$ cat config.mk
export PLATFORM = ihp-sg13g2
export DESIGN_NAME = reg_file_ctx
export DESIGN_NICKNAME = d
export VERILOG_FILES = /design/src/rtl/reg_file_ctx.sv
export SDC_FILE = /design/constraint.sdc
export NUM_CORES = 1
export LEC_CHECK = 0
export CAP_MARGIN = 20
export CELL_PAD_IN_SITES_DETAIL_PLACEMENT = 0
export CELL_PAD_IN_SITES_GLOBAL_PLACEMENT = 1
export CORE_UTILIZATION = 49
export CTS_BUF_LIST = sg13g2_buf_8
export DETAILED_ROUTE_END_ITERATION = 12
export DONT_BUFFER_PORTS = 1
export PLACE_DENSITY_LB_ADDON = 0.1
export SYNTH_ARGS = -nofsm -noshare
export SYNTH_HDL_FRONTEND = slang
export SYNTH_SLANG_ARGS = --single-unit
$ cat constraint.sdc
create_clock -name Reg_clk -period 1.9 [get_ports Reg_clk]
set_clock_uncertainty 0.15 [all_clocks]
set_input_delay 0.19 -clock Reg_clk [delete_from_list [all_inputs] [get_ports Reg_clk]]
set_output_delay 0.19 -clock Reg_clk [all_outputs]
set_load 0.05 [all_outputs]
$ cat src/rtl/reg_file_ctx.sv
// Register file with accumulator, two bypassed read ports and a single-entry shadow context bank.
// A save/restore sequencer copies one register per cycle to or from the shadow bank.
module reg_file_ctx #(
  parameter int DATA_W   = 8,
  parameter int NUM_REGS = 4,
  parameter int ADDR_W   = 2
) (
  input  logic              Reg_clk,
  input  logic              Reg_rst,
  input  logic [ADDR_W-1:0] rd_sel_a,
  input  logic [ADDR_W-1:0] rd_sel_b,
  input  logic [ADDR_W-1:0] wr_sel,
  input  logic              RF_we,
  input  logic [DATA_W-1:0] data_in,
  input  logic              Acc_we,
  input  logic [DATA_W-1:0] Acc_in,
  input  logic              ctx_save,
  input  logic              ctx_restore,
  output logic [DATA_W-1:0] data_out_a,
  output logic [DATA_W-1:0] data_out_b,
  output logic [DATA_W-1:0] Acc_out,
  output logic              busy,
  output logic              ctx_valid
);

  localparam int IDX_W = $clog2(NUM_REGS + 1);

  typedef enum logic [1:0] {IDLE, SAVE, RESTORE} state_t;

  state_t            state;
  logic [IDX_W-1:0]  idx;
  logic [DATA_W-1:0] regs   [NUM_REGS];
  logic [DATA_W-1:0] shadow [NUM_REGS];
  logic [DATA_W-1:0] acc;
  logic [DATA_W-1:0] shadow_acc;
  logic              busy_q;
  logic              valid_q;
  logic [DATA_W-1:0] rd_a;
  logic [DATA_W-1:0] rd_b;
  logic              wr_sel_ok;

  assign busy      = busy_q;
  assign ctx_valid = valid_q;
  assign Acc_out   = acc;
  assign wr_sel_ok = (int'(wr_sel) < NUM_REGS);

  // Selects beyond the implemented registers read as zero.
  always_comb begin
    rd_a = '0;
    rd_b = '0;
    for (int i = 0; i < NUM_REGS; i++) begin
      if (rd_sel_a == ADDR_W'(i)) rd_a = regs[i];
      if (rd_sel_b == ADDR_W'(i)) rd_b = regs[i];
    end
  end

  always_comb begin
    data_out_a = rd_a;
    data_out_b = rd_b;
    if (RF_we && !busy_q && wr_sel_ok && (wr_sel == rd_sel_a)) data_out_a = data_in;
    if (RF_we && !busy_q && wr_sel_ok && (wr_sel == rd_sel_b)) data_out_b = data_in;
  end

  // Writes and requests are only honoured in IDLE; idx == NUM_REGS is the accumulator step.
  always_ff @(posedge Reg_clk or posedge Reg_rst) begin
    if (Reg_rst) begin
      state      <= IDLE;
      idx        <= '0;
      busy_q     <= 1'b0;
      valid_q    <= 1'b0;
      acc        <= '0;
      shadow_acc <= '0;
      for (int i = 0; i < NUM_REGS; i++) begin
        regs[i]   <= '0;
        shadow[i] <= '0;
      end
    end else begin
      case (state)
        IDLE: begin
          for (int i = 0; i < NUM_REGS; i++) begin
            if (RF_we && (wr_sel == ADDR_W'(i))) regs[i] <= data_in;
          end
          if (Acc_we) acc <= Acc_in;
          idx <= '0;
          if (ctx_save) begin
            state   <= SAVE;
            busy_q  <= 1'b1;
            valid_q <= 1'b0;
          end else if (ctx_restore && valid_q) begin
            state  <= RESTORE;
            busy_q <= 1'b1;
          end
        end
        SAVE: begin
          if (idx == IDX_W'(NUM_REGS)) begin
            shadow_acc <= acc;
            valid_q    <= 1'b1;
            busy_q     <= 1'b0;
            idx        <= '0;
            state      <= IDLE;
          end else begin
            for (int i = 0; i < NUM_REGS; i++) begin
              if (idx == IDX_W'(i)) shadow[i] <= regs[i];
            end
            idx <= idx + 1'b1;
          end
        end
        RESTORE: begin
          if (idx == IDX_W'(NUM_REGS)) begin
            acc    <= shadow_acc;
            busy_q <= 1'b0;
            idx    <= '0;
            state  <= IDLE;
          end else begin
            for (int i = 0; i < NUM_REGS; i++) begin
              if (idx == IDX_W'(i)) regs[i] <= shadow[i];
            end
            idx <= idx + 1'b1;
          end
        end
        default: begin
          state  <= IDLE;
          busy_q <= 1'b0;
          idx    <= '0;
        end
      endcase
    end
  end

endmodule
# Word-level counts from Yosys, hierarchy flattened
# Index checks and enable logic that the tools add are counted.
totals:
  register_bits: 87
  latchBits: 0
  ram_bits: 0
  mem_bits_ro: 0
  input_bits: 28
  output_inout_bits: 26
  memories: 0
op_classes:
  addsub: 1
  multipliers: 0
  div: 0
  magnitude_cmp: 0
  eq_ne: 32
  n_shift: 0
  mux: 36
  n_bitwise: 1
  reduce_logical: 29
op_table:
  columns: ["op", "n"]
  rows:
  - ["$mux W8", 20]
  - ["$pmux W32 S2", 1]
  - ["$mux W32", 1]
  - ["$ne A2 B2 Y1 const B", 13]
  - ["$reduce_and A3 Y1", 6]
  - ["$pmux W8 S2", 1]
  - ["$reduce_and A4 Y1", 4]
  - ["$eq A2 B2 Y1 const B", 7]
  - ["$eq A2 B1 Y1 const B", 4]
  - ["$logic_and A1 B1 Y1", 8]
  - ["$logic_not A2 Y1", 4]
  - ["$eq A3 B2 Y1 const B", 2]
  - ["$mux W2", 3]
  - ["$mux W3", 2]
  - ["$mux W1", 5]
  - ["$eq A2 B2 Y1", 2]
  - ["$pmux W1 S2", 2]
  - ["$pmux W2 S2", 1]
  - ["$reduce_and A2 Y1", 2]
  - ["$reduce_bool A2 Y1", 2]
  - ["$add A3 B1 Y3 const B", 1]
  - ["$eq A3 B1 Y1 const B", 1]
  - ["$eq A3 B3 Y1 const B", 1]
  - ["$logic_not A3 Y1", 1]
  - ["other kinds (5)", 5]

# Logic depth before layout (Yosys ltp)
# Gate-level depths: netlist (run 1).
depth:
  ltp_word: 6
  depth_mapped: 7
  depth_no_buf: 4

# Worst setup path before layout (run 1)
# Ideal clock, no wire load.
synth_path:
  path_kind: "input-to-output"
  from: "in rd_sel_a[0]"
  to: "out data_out_a[0]"
  arrival_ps: 924
  required_time_ps: 1560
  path_slack_ps: 636
  stages: 5
  n_path_buf: 2
  cell_sequence: "buf_4 -> xnor2_1 -> nand3_1 -> buf_2 -> mux2_1"
synth_between:
  elab_chain_len: 6
  word_cells_on_any_way: 11
  classes_between: "eq/ne (4); mux (5); reduce/logical (2)"
synth_rtl:
  columns: ["element", "line", "text"]
  rows:
  - ["from (decl)", "10", "input logic [ADDR_W-1:0] rd_sel_a,"]
  - ["$logic_not A2 Y1", "52", "if (rd_sel_a == ADDR_W'(i)) rd_a = regs[i];"]
  - ["$mux W8 (4 in a row)", "52", null]
  - ["$mux W8 *", "60", "if (RF_we && !busy_q && wr_sel_ok && (wr_sel == rd_sel_a)) data_out_a = data_in;"]
  - ["to (decl)", "19", "output logic [DATA_W-1:0] data_out_a,"]
# Mark *: on every way between the ends. The rest lies on a longest branch, timed or not.

# Worst setup path in the final report (run 1)
layout_path:
  from: "reg busy_q, in the netlist busy"
  to: "out data_out_a[7]"
layout_between:
  elab_chain_len: 4
layout_rtl:
  columns: ["element", "line", "text"]
  rows:
  - ["from (decl)", "36", "logic busy_q;"]
  - ["from (signal assigned)", "69", "busy_q <= 1'b0;"]
  - ["from (signal assigned)", "87", "busy_q <= 1'b1;"]
  - ["from (signal assigned)", "91", "busy_q <= 1'b1;"]
  - ["$logic_not A1 Y1", "60", null]
  - ["$logic_and A1 B1 Y1 (2 in a row)", "60", null]
  - ["$mux W8", "60", null]
# Every way passes these cells.

==> results.md, run 1 <==
- Status: finished, violations left
- Failing checks: hold timing, fanout limit
- HP Class: in2async
- Setup CP Type: reg2out
- Yosys top cell area share: 51.4%
- Most frequent cell after synthesis: mux2_1
- Initial Utilization: 49.7%
- Placed cell count: 353
- Max Freq: 0.639 GHz
- First-pass GRT wire length: 22500 µm
- Max Root-Sink Buffers: 2
- Fin. max-slew vios: 0
- Dominant cell type by area after synthesis: dfrbpq_1
- Drt wl/cell: 38.8 µm
- Measured slew at the worst slew-check pin: 0.605 ns
- Lkg Pwr: 0.560 µW
- Count of cell types in the netlist: 28
- Die ar.: 27200 µm²
- Die W: 165 µm
- Initial antenna violation count: 0
- Top_reg_cell synth: dfrbpq_1
- Fin. Hold Viols: 3
- CTS tree: built
- FP Rows: 34
- Overflow after GRT: 0
- CP Capture Type: primary output
- Post-DP HPWL: 10400 µm
- Ys Warns: 1
- Avg Cell Area, Syn: 24.0 µm²
- Die Y: 165 µm
- Number of global-route vias before repair: 2987
- Maximum number of pins on one net before global-route repair: 17
- Arrival @ worst endpoint: 1.23 ns
- CP Max Fanout: 8
- I/O pin cnt: 54
- Slew headroom: 75.9%
- Fin nets: 404
- DR iter-0 viols: 134
- GP Congestion: 0.479
- Port Buf Inserts: 0
- Cell Pwr Density: 846 nW/µm²
- H-tree depth: 4
- Max-fanout violation count: 1
- Commonest cells in the netlist: mux2_1 (104), dfrbpq_1 (87), a21o_1 (29)
- Sequential share of the synthesized area: 51.4%
- Share of post-route cells with drive strength above 1: 5.74%
- RSZ-0062 raised after global routing: false
- Clock Latency Late Sink: 0.23 ns
- Routing usage on Metal4: 0%
- Tapcells: 0
- Fin crit period: 1.57 ns
- Critical path launch point type: register
- Number of CTS-inserted buffers: 17
- Final core utilization: 52.0%
- Syn Std Cell Area: 8280 µm²
- Top area cells in the synthesized netlist: dfrbpq_1 (51%), mux2_1 (23%), mux4_1 (7.4%), a21o_1 (4.4%), buf_4 (1.9%)
- CTS Sinks: 87
- Drt first pass iters: 4
- Mapped Nets: 373
- Setup tns final: 0 ns
- Final setup fails: 0
- Area Overhead vs Synth: 4.47%
- PostCTS Resize Cnt: 0
- Finished Layout Cells: 383
- GR peak layer: Metal2
- VDD IR-drop max: 3.38 mV
- R2R depth: 5
- DRC: 0
- Mapped Cells: 345
- Max Cap Viol: 0
- CTS clk-pin slew, worst paths: 0.03 ns
- Metal3 usage: 12.9%
- Required time worst endpoint: 1.56 ns
- Root Driver: buf_8
- Via density: 7.21
- Antenna viol nets, final: 0
- Vias: 2763
- Final period utilization: 82.4%
- Total GRT Usage: 7.75%
- Routed WL: 14900 µm
- CORE AREA: 16700 µm²
- Antenna cell count: 0
- Hold slack: -0.00269 ns
- Metal2 usage: 18.6%
- Post-synthesis register bit count: 87
worst max-delay path: stages (launching register included):
cell and delay, ns:
dfrbpq_1 0.18, nor2b_1 0.11, nand3_1 0.10, buf_1 0.26
mux2_1 0.35
kinds of logic (layout without fill, tap and decap cells):
family / count (synthesis) / after routing / share of synthesized area, %
muxes: 120 / 120 / 30.1
DFF: 87 / 87 / 51.4
AOI/OAI and AO/OA: 51 / 51 / 7.07
and+or+nand+nor: 43 / 43 / 4.73
buffers and inverters: 39 / 77 / 5.74
xor gates and xnor gates: 5 / 5 / 0.876
placed cells by master, fill, tap and decap left out, types with 2 or more instances in the layout:
cell,n
inv_1,16
nand4_1,2
nor2b_1,3
a22oi_1,7
xnor2_1,5
o21ai_1,7
inv_2,2
buf_1,37
and2_1,8
a21o_1,29
nor2_2,2
nor3_1,2
nand2_1,5
buf_8,17
dfrbpq_1,87
nor2_1,4
dlygate4sd3_1,4
nand3_1,7
mux4_1,16
nand2b_1,6
and3_1,2
mux2_1,104
a21oi_1,7
flip-flops by register name, indices dropped and copies added, names as in the netlist:
| signal | count |
|---|---|
| busy | 1 |
| state | 2 |
| shadow | 32 |
| ctx_valid | 1 |
| shadow_acc | 8 |
| Acc_out | 8 |
| idx | 3 |
| regs | 32 |
what timing repair did:
item / CTS / global route
setup endpoints to repair: 0 / 0
hold buffers: 4 / 0
setup buffers: 0 / 0
endpoints found under the hold margin: 4 / 0
through the flow:
step                      area, µm²  hold slack [ns]  setup WS, ns  total power [µW]
after floorplan                8290            0.121         0.594              5870
after global placement         8140            0.138         0.342              6160
after detailed placement       8140            0.142         0.354              6200
after CTS                      8650         0.000307         0.305              7350
after global routing           8650          0.00346         0.204              7650
final                          8650         -0.00269         0.335              7320
final cells by class:
type / instances / area, µm²
clock inverters: 9 / 49.0
repair buffers: 42 / 343
inverters: 9 / 52.6
multi-input cells: 219 / 3550
flip-flops and latches: 87 / 4260
fillers: 870 / 8000
clock buffers: 17 / 401
layer usage:
| metal | vias up | wire length (µm) | part of all wire, % |
|---|---|---|---|
| Metal1 | 1409 | - | - |
| Metal2 | 1318 | 7730 | 52 |
| Metal3 | 36 | 6960 | 47 |
| Metal4 | 0 | 186 | 1.3 |
| Metal5 | - | 0 | 0 |
final timing paths:
kind	to	slack (ns)	startpoint
worst max-delay path	data_out_a[7]	0.33	busy$_DFFE_PP0P_
worst min-delay path	regs[31]$_DFFE_PP0P_	-0.003	Reg_rst
min in group Reg_clk	Acc_out[6]$_DFFE_PP0P_	0.03	Acc_in[6]
max in group asynchronous	shadow[19]$_DFFE_PP0P_	1.06	Reg_rst
worst max register to register	regs[9]$_DFFE_PP0P_	0.34	idx[2]$_DFF_PP0_
worst min register to register	regs[15]$_DFFE_PP0P_	0.16	shadow[15]$_DFFE_PP0P_
power by group:
| part | total, µW | internal (µW) | switching (µW) |
|---|---|---|---|
| Sequential | 4270 | 3690 | 577 |
| Clock | 1150 | 666 | 484 |
| Combinational | 1910 | 996 | 909 |
(Power assumes the default switching activity.)
==> run 2: changes to the inputs <==
--- a/config.mk
+++ b/config.mk
@@ -5,10 +5,11 @@
 export SDC_FILE = /design/constraint.sdc
 export NUM_CORES = 1
 export LEC_CHECK = 0
+export ABC_AREA = 1
 export CAP_MARGIN = 20
 export CELL_PAD_IN_SITES_DETAIL_PLACEMENT = 0
 export CELL_PAD_IN_SITES_GLOBAL_PLACEMENT = 1
-export CORE_UTILIZATION = 49
+export CORE_UTILIZATION = 50
 export CTS_BUF_LIST = sg13g2_buf_8
 export DETAILED_ROUTE_END_ITERATION = 12
 export DONT_BUFFER_PORTS = 1
==> constraint.sdc (replaced) <==
create_clock -name Reg_clk -period 1.6 [get_ports Reg_clk]
set_clock_uncertainty 0.15 [all_clocks]
set_input_delay 0.16 -clock Reg_clk [delete_from_list [all_inputs] [get_ports Reg_clk]]
set_output_delay 0.16 -clock Reg_clk [all_outputs]
set_load 0.05 [all_outputs]
==> results.md, run 2 <==
- Drt wl/cell: 25.5 µm (-34%)
- Root Driver: buf_8
- Max Root-Sink Buffers: 2 (unchanged)
- Final core utilization: 57.3% (+5.4 points)
- Largest family of logic cells by synthesized area: simple AND/OR/NAND/NOR gates
- Cell Pwr Density: 944 nW/µm² (+12%)
- Ys Warns: 1 (unchanged)
- Fin. max-slew vios: 0 (unchanged)
- Port Buf Inserts: 0 (unchanged)
- Yosys top cell area share: 49.4% (-2.0 points)
- Routed WL: 17900 µm (+21%)
- Max Cap Viol: 0 (unchanged)
- Post-synthesis register bit count: 87 (unchanged)
- Number of CTS-inserted buffers: 17 (unchanged)
- Antenna cell count: 0 (unchanged)
- Tapcells: 0 (unchanged)
- DR iter-0 viols: 234 (+75%)
- Antenna viol nets, final: 0 (unchanged)
- RSZ-0062 raised after global routing: false
- Simple-gate share of the synthesized area: 28.0% (+23 points)
- Required time worst endpoint: 1.56 ns (about the same)
- Slew headroom: 84.0% (+8.1 points)
- Overflow after GRT: 0 (unchanged)
- Metal3 Routed Length: 8190 µm (+18%)
- Initial Utilization: 51.2% (+1.5 points)
- Setup tns final: 0 ns (unchanged)
- Finished Layout Cells: 704 (+84%)
- Clock Latency Late Sink: 0.23 ns (about the same)
- XOR/XNOR share of the synthesized area: 0.842% (-0.034 points)
- I/O pin cnt: 54 (unchanged)
- Max-fanout violation count: 1 (unchanged)
- Measured slew at the worst slew-check pin: 0.401 ns (-0.204 ns)
- Routed Metal4 length: 760 µm (+310%)
- Vias: 4287 (+55%)
- Final setup fails: 0 (unchanged)
- Sequential share of the synthesized area: 49.4% (-2.0 points)
- Most frequent cells in the layout: nand2_1 (164), dfrbpq_1 (87), inv_1 (82), o21ai_1 (74)
- DRC: 0 (unchanged)
- Number of global-route vias before repair: 4239 (+42%)
- Via density: 6.09 (-16%)
- CORE AREA: 16800 µm² (+1.1%)
- Top area cells in the synthesized netlist: dfrbpq_1 (49%), nand2_1 (14%), o21ai_1 (7.8%), nand3_1 (5.4%), inv_1 (4.7%)
- FP Rows: 34 (unchanged)
- CP Capture Type: register
- GP Congestion: 0.554 (+16%)
- Syn Std Cell Area: 8620 µm² (+4.1%)
- Die Y: 166 µm (+0.78%)
- Most frequent cell after synthesis: nand2_1
- CTS tree: built
- Mapped Cells: 619 (+79%)
- First-pass GRT wire length: 29000 µm (+29%)
- Critical path launch point type: register
- CP Max Fanout: 8 (unchanged)
- CTS clk-pin slew, worst paths: 0.03 ns (about the same)
- Fillers: 930 (+6.9%)
- DRT Metal2 WL: 8910 µm (+15%)
- Drt first pass iters: 5 (+1)
- Failing checks: fanout limit
- Status: finished, violations left
- Max Freq: 0.710 GHz
- Share of post-route cells with drive strength above 1: 10.7% (+4.9 points)
- Fin crit period: 1.41 ns
- CTS Sinks: 87 (unchanged)
- Biggest regs: regs (32), shadow (32)
- Post-synthesis mux area share: 0% (-30 points)
- Setup CP Type: reg2reg
- Die ar.: 27700 µm² (+1.6%)
- VDD IR-drop max: 16.2 mV (+380%)
- Placed cell count: 667 (+89%)
- Die W: 166 µm (+0.78%)
- Top_reg_cell synth: dfrbpq_1
- Initial antenna violation count: 0 (unchanged)
- Mapped Nets: 647 (+73%)
- Maximum number of pins on one net before global-route repair: 17 (unchanged)
- Commonest non-fill, non-tap cell in the layout: nand2_1
- Area Overhead vs Synth: 12.0%
- Dominant cell type by area after synthesis: dfrbpq_1
- Complex-gate fraction of the synthesized area: 13.9% (+6.8 points)
- Post-DP HPWL: 14100 µm (+35%)
- Count of cell types in the netlist: 21 (-25%)
- Commonest cells in the netlist: nand2_1 (164), dfrbpq_1 (87), inv_1 (74), o21ai_1 (74)
- Avg Cell Area, Syn: 13.9 µm² (-42%)
- Fin. Hold Viols: 0 (-3)
- Final period utilization: 88.0%
- Max Used Layer: Metal5
- HP Class: in2reg
- Fin nets: 725 (+79%)
- Total GRT Usage: 9.15% (+1.4 points)
- Lkg Pwr: 0.500 µW (-11%)
- Arrival @ worst endpoint: 1.37 ns (+0.14 ns)
- H-tree depth: 4 (unchanged)
==> run 2: worst paths after layout <==
kind / start / end / slack (ns) / depth (start not counted)
worst max register to register: state[0]$_DFFE_PP0P_ / regs[17]$_DFFE_PP0P_ / 0.19 / 8
worst min-delay path: data_in[4] / regs[20]$_DFFE_PP0P_ / 0.05 / 4
worst max-delay path: state[0]$_DFFE_PP0P_ / regs[17]$_DFFE_PP0P_ / 0.19 / 8
min in group asynchronous: Reg_rst / shadow[9]$_DFFE_PP0P_ / 0.35 / 2
worst min register to register: regs[21]$_DFFE_PP0P_ / regs[21]$_DFFE_PP0P_ / 0.14 / 2
max in group asynchronous: Reg_rst / shadow[29]$_DFFE_PP0P_ / 0.45 / 4
==> run 2: what timing repair did <==
item | 4_1_cts | 5_1_grt
setup endpoints to repair | 0 | 16
gates resized for setup | 0 | 2
setup buffers | 0 | 0
hold endpoints to repair | 12 | 0
hold buffers | 11 | 0
==> run 2: layout make-up <==
class	count	area [µm²]	area share, %
flip-flops and latches	87	4260	44.1
multi-input cells	435	3700	38.3
repair buffers	81	833	8.62
inverters	75	412	4.27
clock buffers	17	401	4.15
clock inverters	9	49.0	0.507
==> run 2: worst max-delay path, cell delays in order, from the launching register on <==
cell and delay (ns):
dfrbpq_1 0.21, inv_2 0.08, nand2_2 0.10, buf_2 0.16
buf_2 0.13, buf_1 0.17, o21ai_1 0.13, nand3_1 0.10
nand2_1 0.05
==> run 2: cells by family (layout without fill, tap and decap cells) <==
| logic type | after synthesis | after routing |
|---|---|---|
| and+or+nand+nor | 301 | 301 |
| AOI/OAI and AO/OA | 129 | 129 |
| buffers and inverters | 97 | 182 |
| DFF | 87 | 87 |
| xor gates and xnor gates | 5 | 5 |
==> run 2: stage by stage <==
step | hold WS [ns] | total power, µW | setup slack [ns] | area [µm²]
detailed placement | 0.133 | 7740 | 0.141 | 9010
global placement | 0.128 | 7670 | 0.215 | 9010
CTS | 0.0411 | 9140 | 0.136 | 9640
finish | 0.0506 | 9120 | 0.192 | 9660
global route | 0.0585 | 9690 | 0.0199 | 9660
floorplan | 0.116 | 6820 | 0.304 | 8620
==> run 2: power breakdown <==
group          switching, µW  internal [µW]
registers                604           4330
clock network            582            791
logic                   1870            947
==> run 2: metal layers <==
metal | GRT usage, % | vias to the layer above
Metal1 | - | 2234
Metal2 | 22.7 | 1915
Metal3 | 14.7 | 128
Metal4 | 0.147 | 10
Metal5 | 0 | -
==> run 3: changes to the inputs <==
--- a/config.mk
+++ b/config.mk
@@ -13,7 +13,8 @@
 export CTS_BUF_LIST = sg13g2_buf_8
 export DETAILED_ROUTE_END_ITERATION = 12
 export DONT_BUFFER_PORTS = 1
-export PLACE_DENSITY_LB_ADDON = 0.1
+export PLACE_DENSITY = 0.82
+export SLEW_MARGIN = 20
 export SYNTH_ARGS = -nofsm -noshare
 export SYNTH_HDL_FRONTEND = slang
 export SYNTH_SLANG_ARGS = --single-unit
==> results.md, run 3 (same netlist as run 2, synthesis figures left out) <==
- Hold Crit Depth: 4 (unchanged)
- Via density: 6.09 (about the same)
- DRC: 0 (unchanged)
- CP dominant cell by count: buf_2
- CP Max Fanout: 8 (unchanged)
- Die W: 166 µm (unchanged)
- Max Cap Viol: 0 (unchanged)
- Final setup fails: 0 (unchanged)
- Reg-to-Reg Start: idx[2]$_DFF_PP0_
- CP Capture Type: register
- Fin nets: 726 (+0.14%)
- Footprint of the multi-input gates: 3690 µm² (-0.20%)
- Fillers: 933 (+0.32%)
- Share of post-route cells with drive strength above 1: 10.6% (-0.015 points)
- Max Root-Sink Buffers: 2 (unchanged)
- FP Rows: 34 (unchanged)
- DR iter-0 viols: 218 (-6.8%)
- Antenna cell count: 0 (unchanged)
- Setup Buffers After CTS: 0 (unchanged)
- Biggest cell delay along the critical path: 0.25 ns (+0.04 ns)
- Maximum number of pins on one net before global-route repair: 17 (unchanged)
- Required time worst endpoint: 1.56 ns (about the same)
- Routed WL: 18200 µm (+1.3%)
- CP endpoint: regs[18]$_DFFE_PP0P_
- Hold slack: 0.0256 ns (-0.0250 ns)
- CTS Sinks: 87 (unchanged)
- Area Overhead vs Synth: 12.1%
- Vias: 4291 (+0.093%)
- Critical Path Start: idx[2]$_DFF_PP0_
- CTS clk-pin slew, worst paths: 0.03 ns (about the same)
- Cell chain of the critical path: inv_1 -> nor3_1 -> a21oi_2 -> buf_2 -> buf_2 -> nand3_1 -> nand2_1
- Clock Latency Late Sink: 0.23 ns (about the same)
- Final setup margin: 0.105 ns (-0.0869 ns)
- Commonest non-fill, non-tap cell in the layout: nand2_1
- Fin. max-slew vios: 0 (unchanged)
- Initial Utilization: 51.2% (unchanged)
- Reg2Reg Setup Slack: 0.10 ns (-0.09 ns)
- Die ar.: 27700 µm² (unchanged)
- Measured slew at the worst slew-check pin: 0.431 ns (+0.0299 ns)
- Fin. Hold Viols: 0 (unchanged)
- H-tree depth: 4 (unchanged)
- Tapcells: 0 (unchanged)
- DP Area: 9050 µm² (+0.40%)
- Total GRT Usage: 9.19% (+0.043 points)
- Failing checks: fanout limit
- CORE AREA: 16800 µm² (unchanged)
- Setup CP Type: reg2reg
- Number of CTS-inserted buffers: 17 (unchanged)
- VDD IR-drop max: 25.2 mV (+55%)
- Status: finished, violations left
- Slew headroom: 82.8% (-1.2 points)
- Lkg Pwr: 0.496 µW (-0.70%)
- Initial antenna violation count: 0 (unchanged)
- Reg area: 4260 µm² (unchanged)
- R2R depth: 7 (-1)
- Root Driver: buf_8
- Final instance area: 9670 µm² (+0.13%)
- Critical path launch point type: register
- HP Class: in2reg
- Biggest regs: regs (32), shadow (32)
- Reg-to-reg endpoint: regs[18]$_DFFE_PP0P_
- CP max stage cell: dfrbpq_1
- Most frequent cells in the layout: nand2_1 (164), dfrbpq_1 (87), inv_1 (82), o21ai_1 (74)
- Drt first pass iters: 4 (-1)
- Antenna viol nets, final: 0 (unchanged)
- Final period utilization: 93.5% (+5.4 points)
- Die Y: 166 µm (unchanged)
- First-pass GRT wire length: 28700 µm (-0.87%)
- Max Freq: 0.669 GHz (-5.8%)
- Arrival @ worst endpoint: 1.45 ns (+0.08 ns)
- Total Power: 9160 µW (+0.48%)
- CTS tree: built
- Post-DP HPWL: 14200 µm (+0.31%)
- Drt wl/cell: 25.8 µm (+1.2%)
- Overflow after GRT: 0 (unchanged)
- GP Congestion: 0.567 (+2.5%)
- Max-fanout violation count: 1 (unchanged)
- Port Buf Inserts: 0 (unchanged)
- Post-Place Worst Slack: 0.0569 ns (-0.0843 ns)
- Final core utilization: 57.4% (+0.075 points)
- Cell Pwr Density: 948 nW/µm² (+0.35%)
- Fin crit period: 1.50 ns (+0.0869 ns)
- Number of global-route vias before repair: 4307 (+1.6%)
- I/O pin cnt: 54 (unchanged)
[run 3: worst min path at each step]
stage | start | endpoint
5_1_grt | ctx_restore | state[1]$_DFFE_PP0P_
4_1_cts | ctx_restore | state[1]$_DFFE_PP0P_
2_1_floorplan | regs[21]$_DFFE_PP0P_ | regs[21]$_DFFE_PP0P_
3_5_place_dp | shadow[18]$_DFFE_PP0P_ | shadow[18]$_DFFE_PP0P_
3_3_place_gp | shadow_acc[3]$_DFFE_PP0P_ | shadow_acc[3]$_DFFE_PP0P_
6_report | ctx_restore | state[1]$_DFFE_PP0P_
[run 3: per-stage QoR]
stage | cells | TNS [ns]
4_1_cts | 705 | 0
2_1_floorplan | 619 | 0
3_5_place_dp | 669 | 0
3_3_place_gp | 669 | 0
6_report | 705 | 0
5_1_grt | 705 | -0.0143
[run 3: routing by layer]
metal	track usage, %	wire, µm
Metal2	22.3	8570
Metal4	0.0655	949
Metal3	15.2	8650
Metal5	0	0
[run 3: layout make-up]
cell class | instances | area share, %
multi-input cells | 435 | 38.2
flip-flops and latches | 87 | 44.1
clock buffers | 17 | 4.15
clock inverters | 9 | 0.507
repair buffers | 82 | 8.82
inverters | 75 | 4.26
[run 3: what timing repair did]
item                       CTS  global route
setup endpoints to repair    0            32
hold buffers                10             0
gates resized for setup      0             1
hold endpoints to repair    12             0
[run 3: worst max-delay path: cells and delay by family (launching register included)]
family	cells	cell delay [ns]
AO/OA/AOI/OAI	1	0.23
buffers and inverters	3	0.39
flip-flops	1	0.25
AND/OR/NAND/NOR	3	0.34
[run 3: report_power, final]
part / internal, µW / total (µW) / switching (µW)
logic: 973 / 2830 / 1860
registers: 4330 / 4940 / 611
clock network: 791 / 1390 / 599
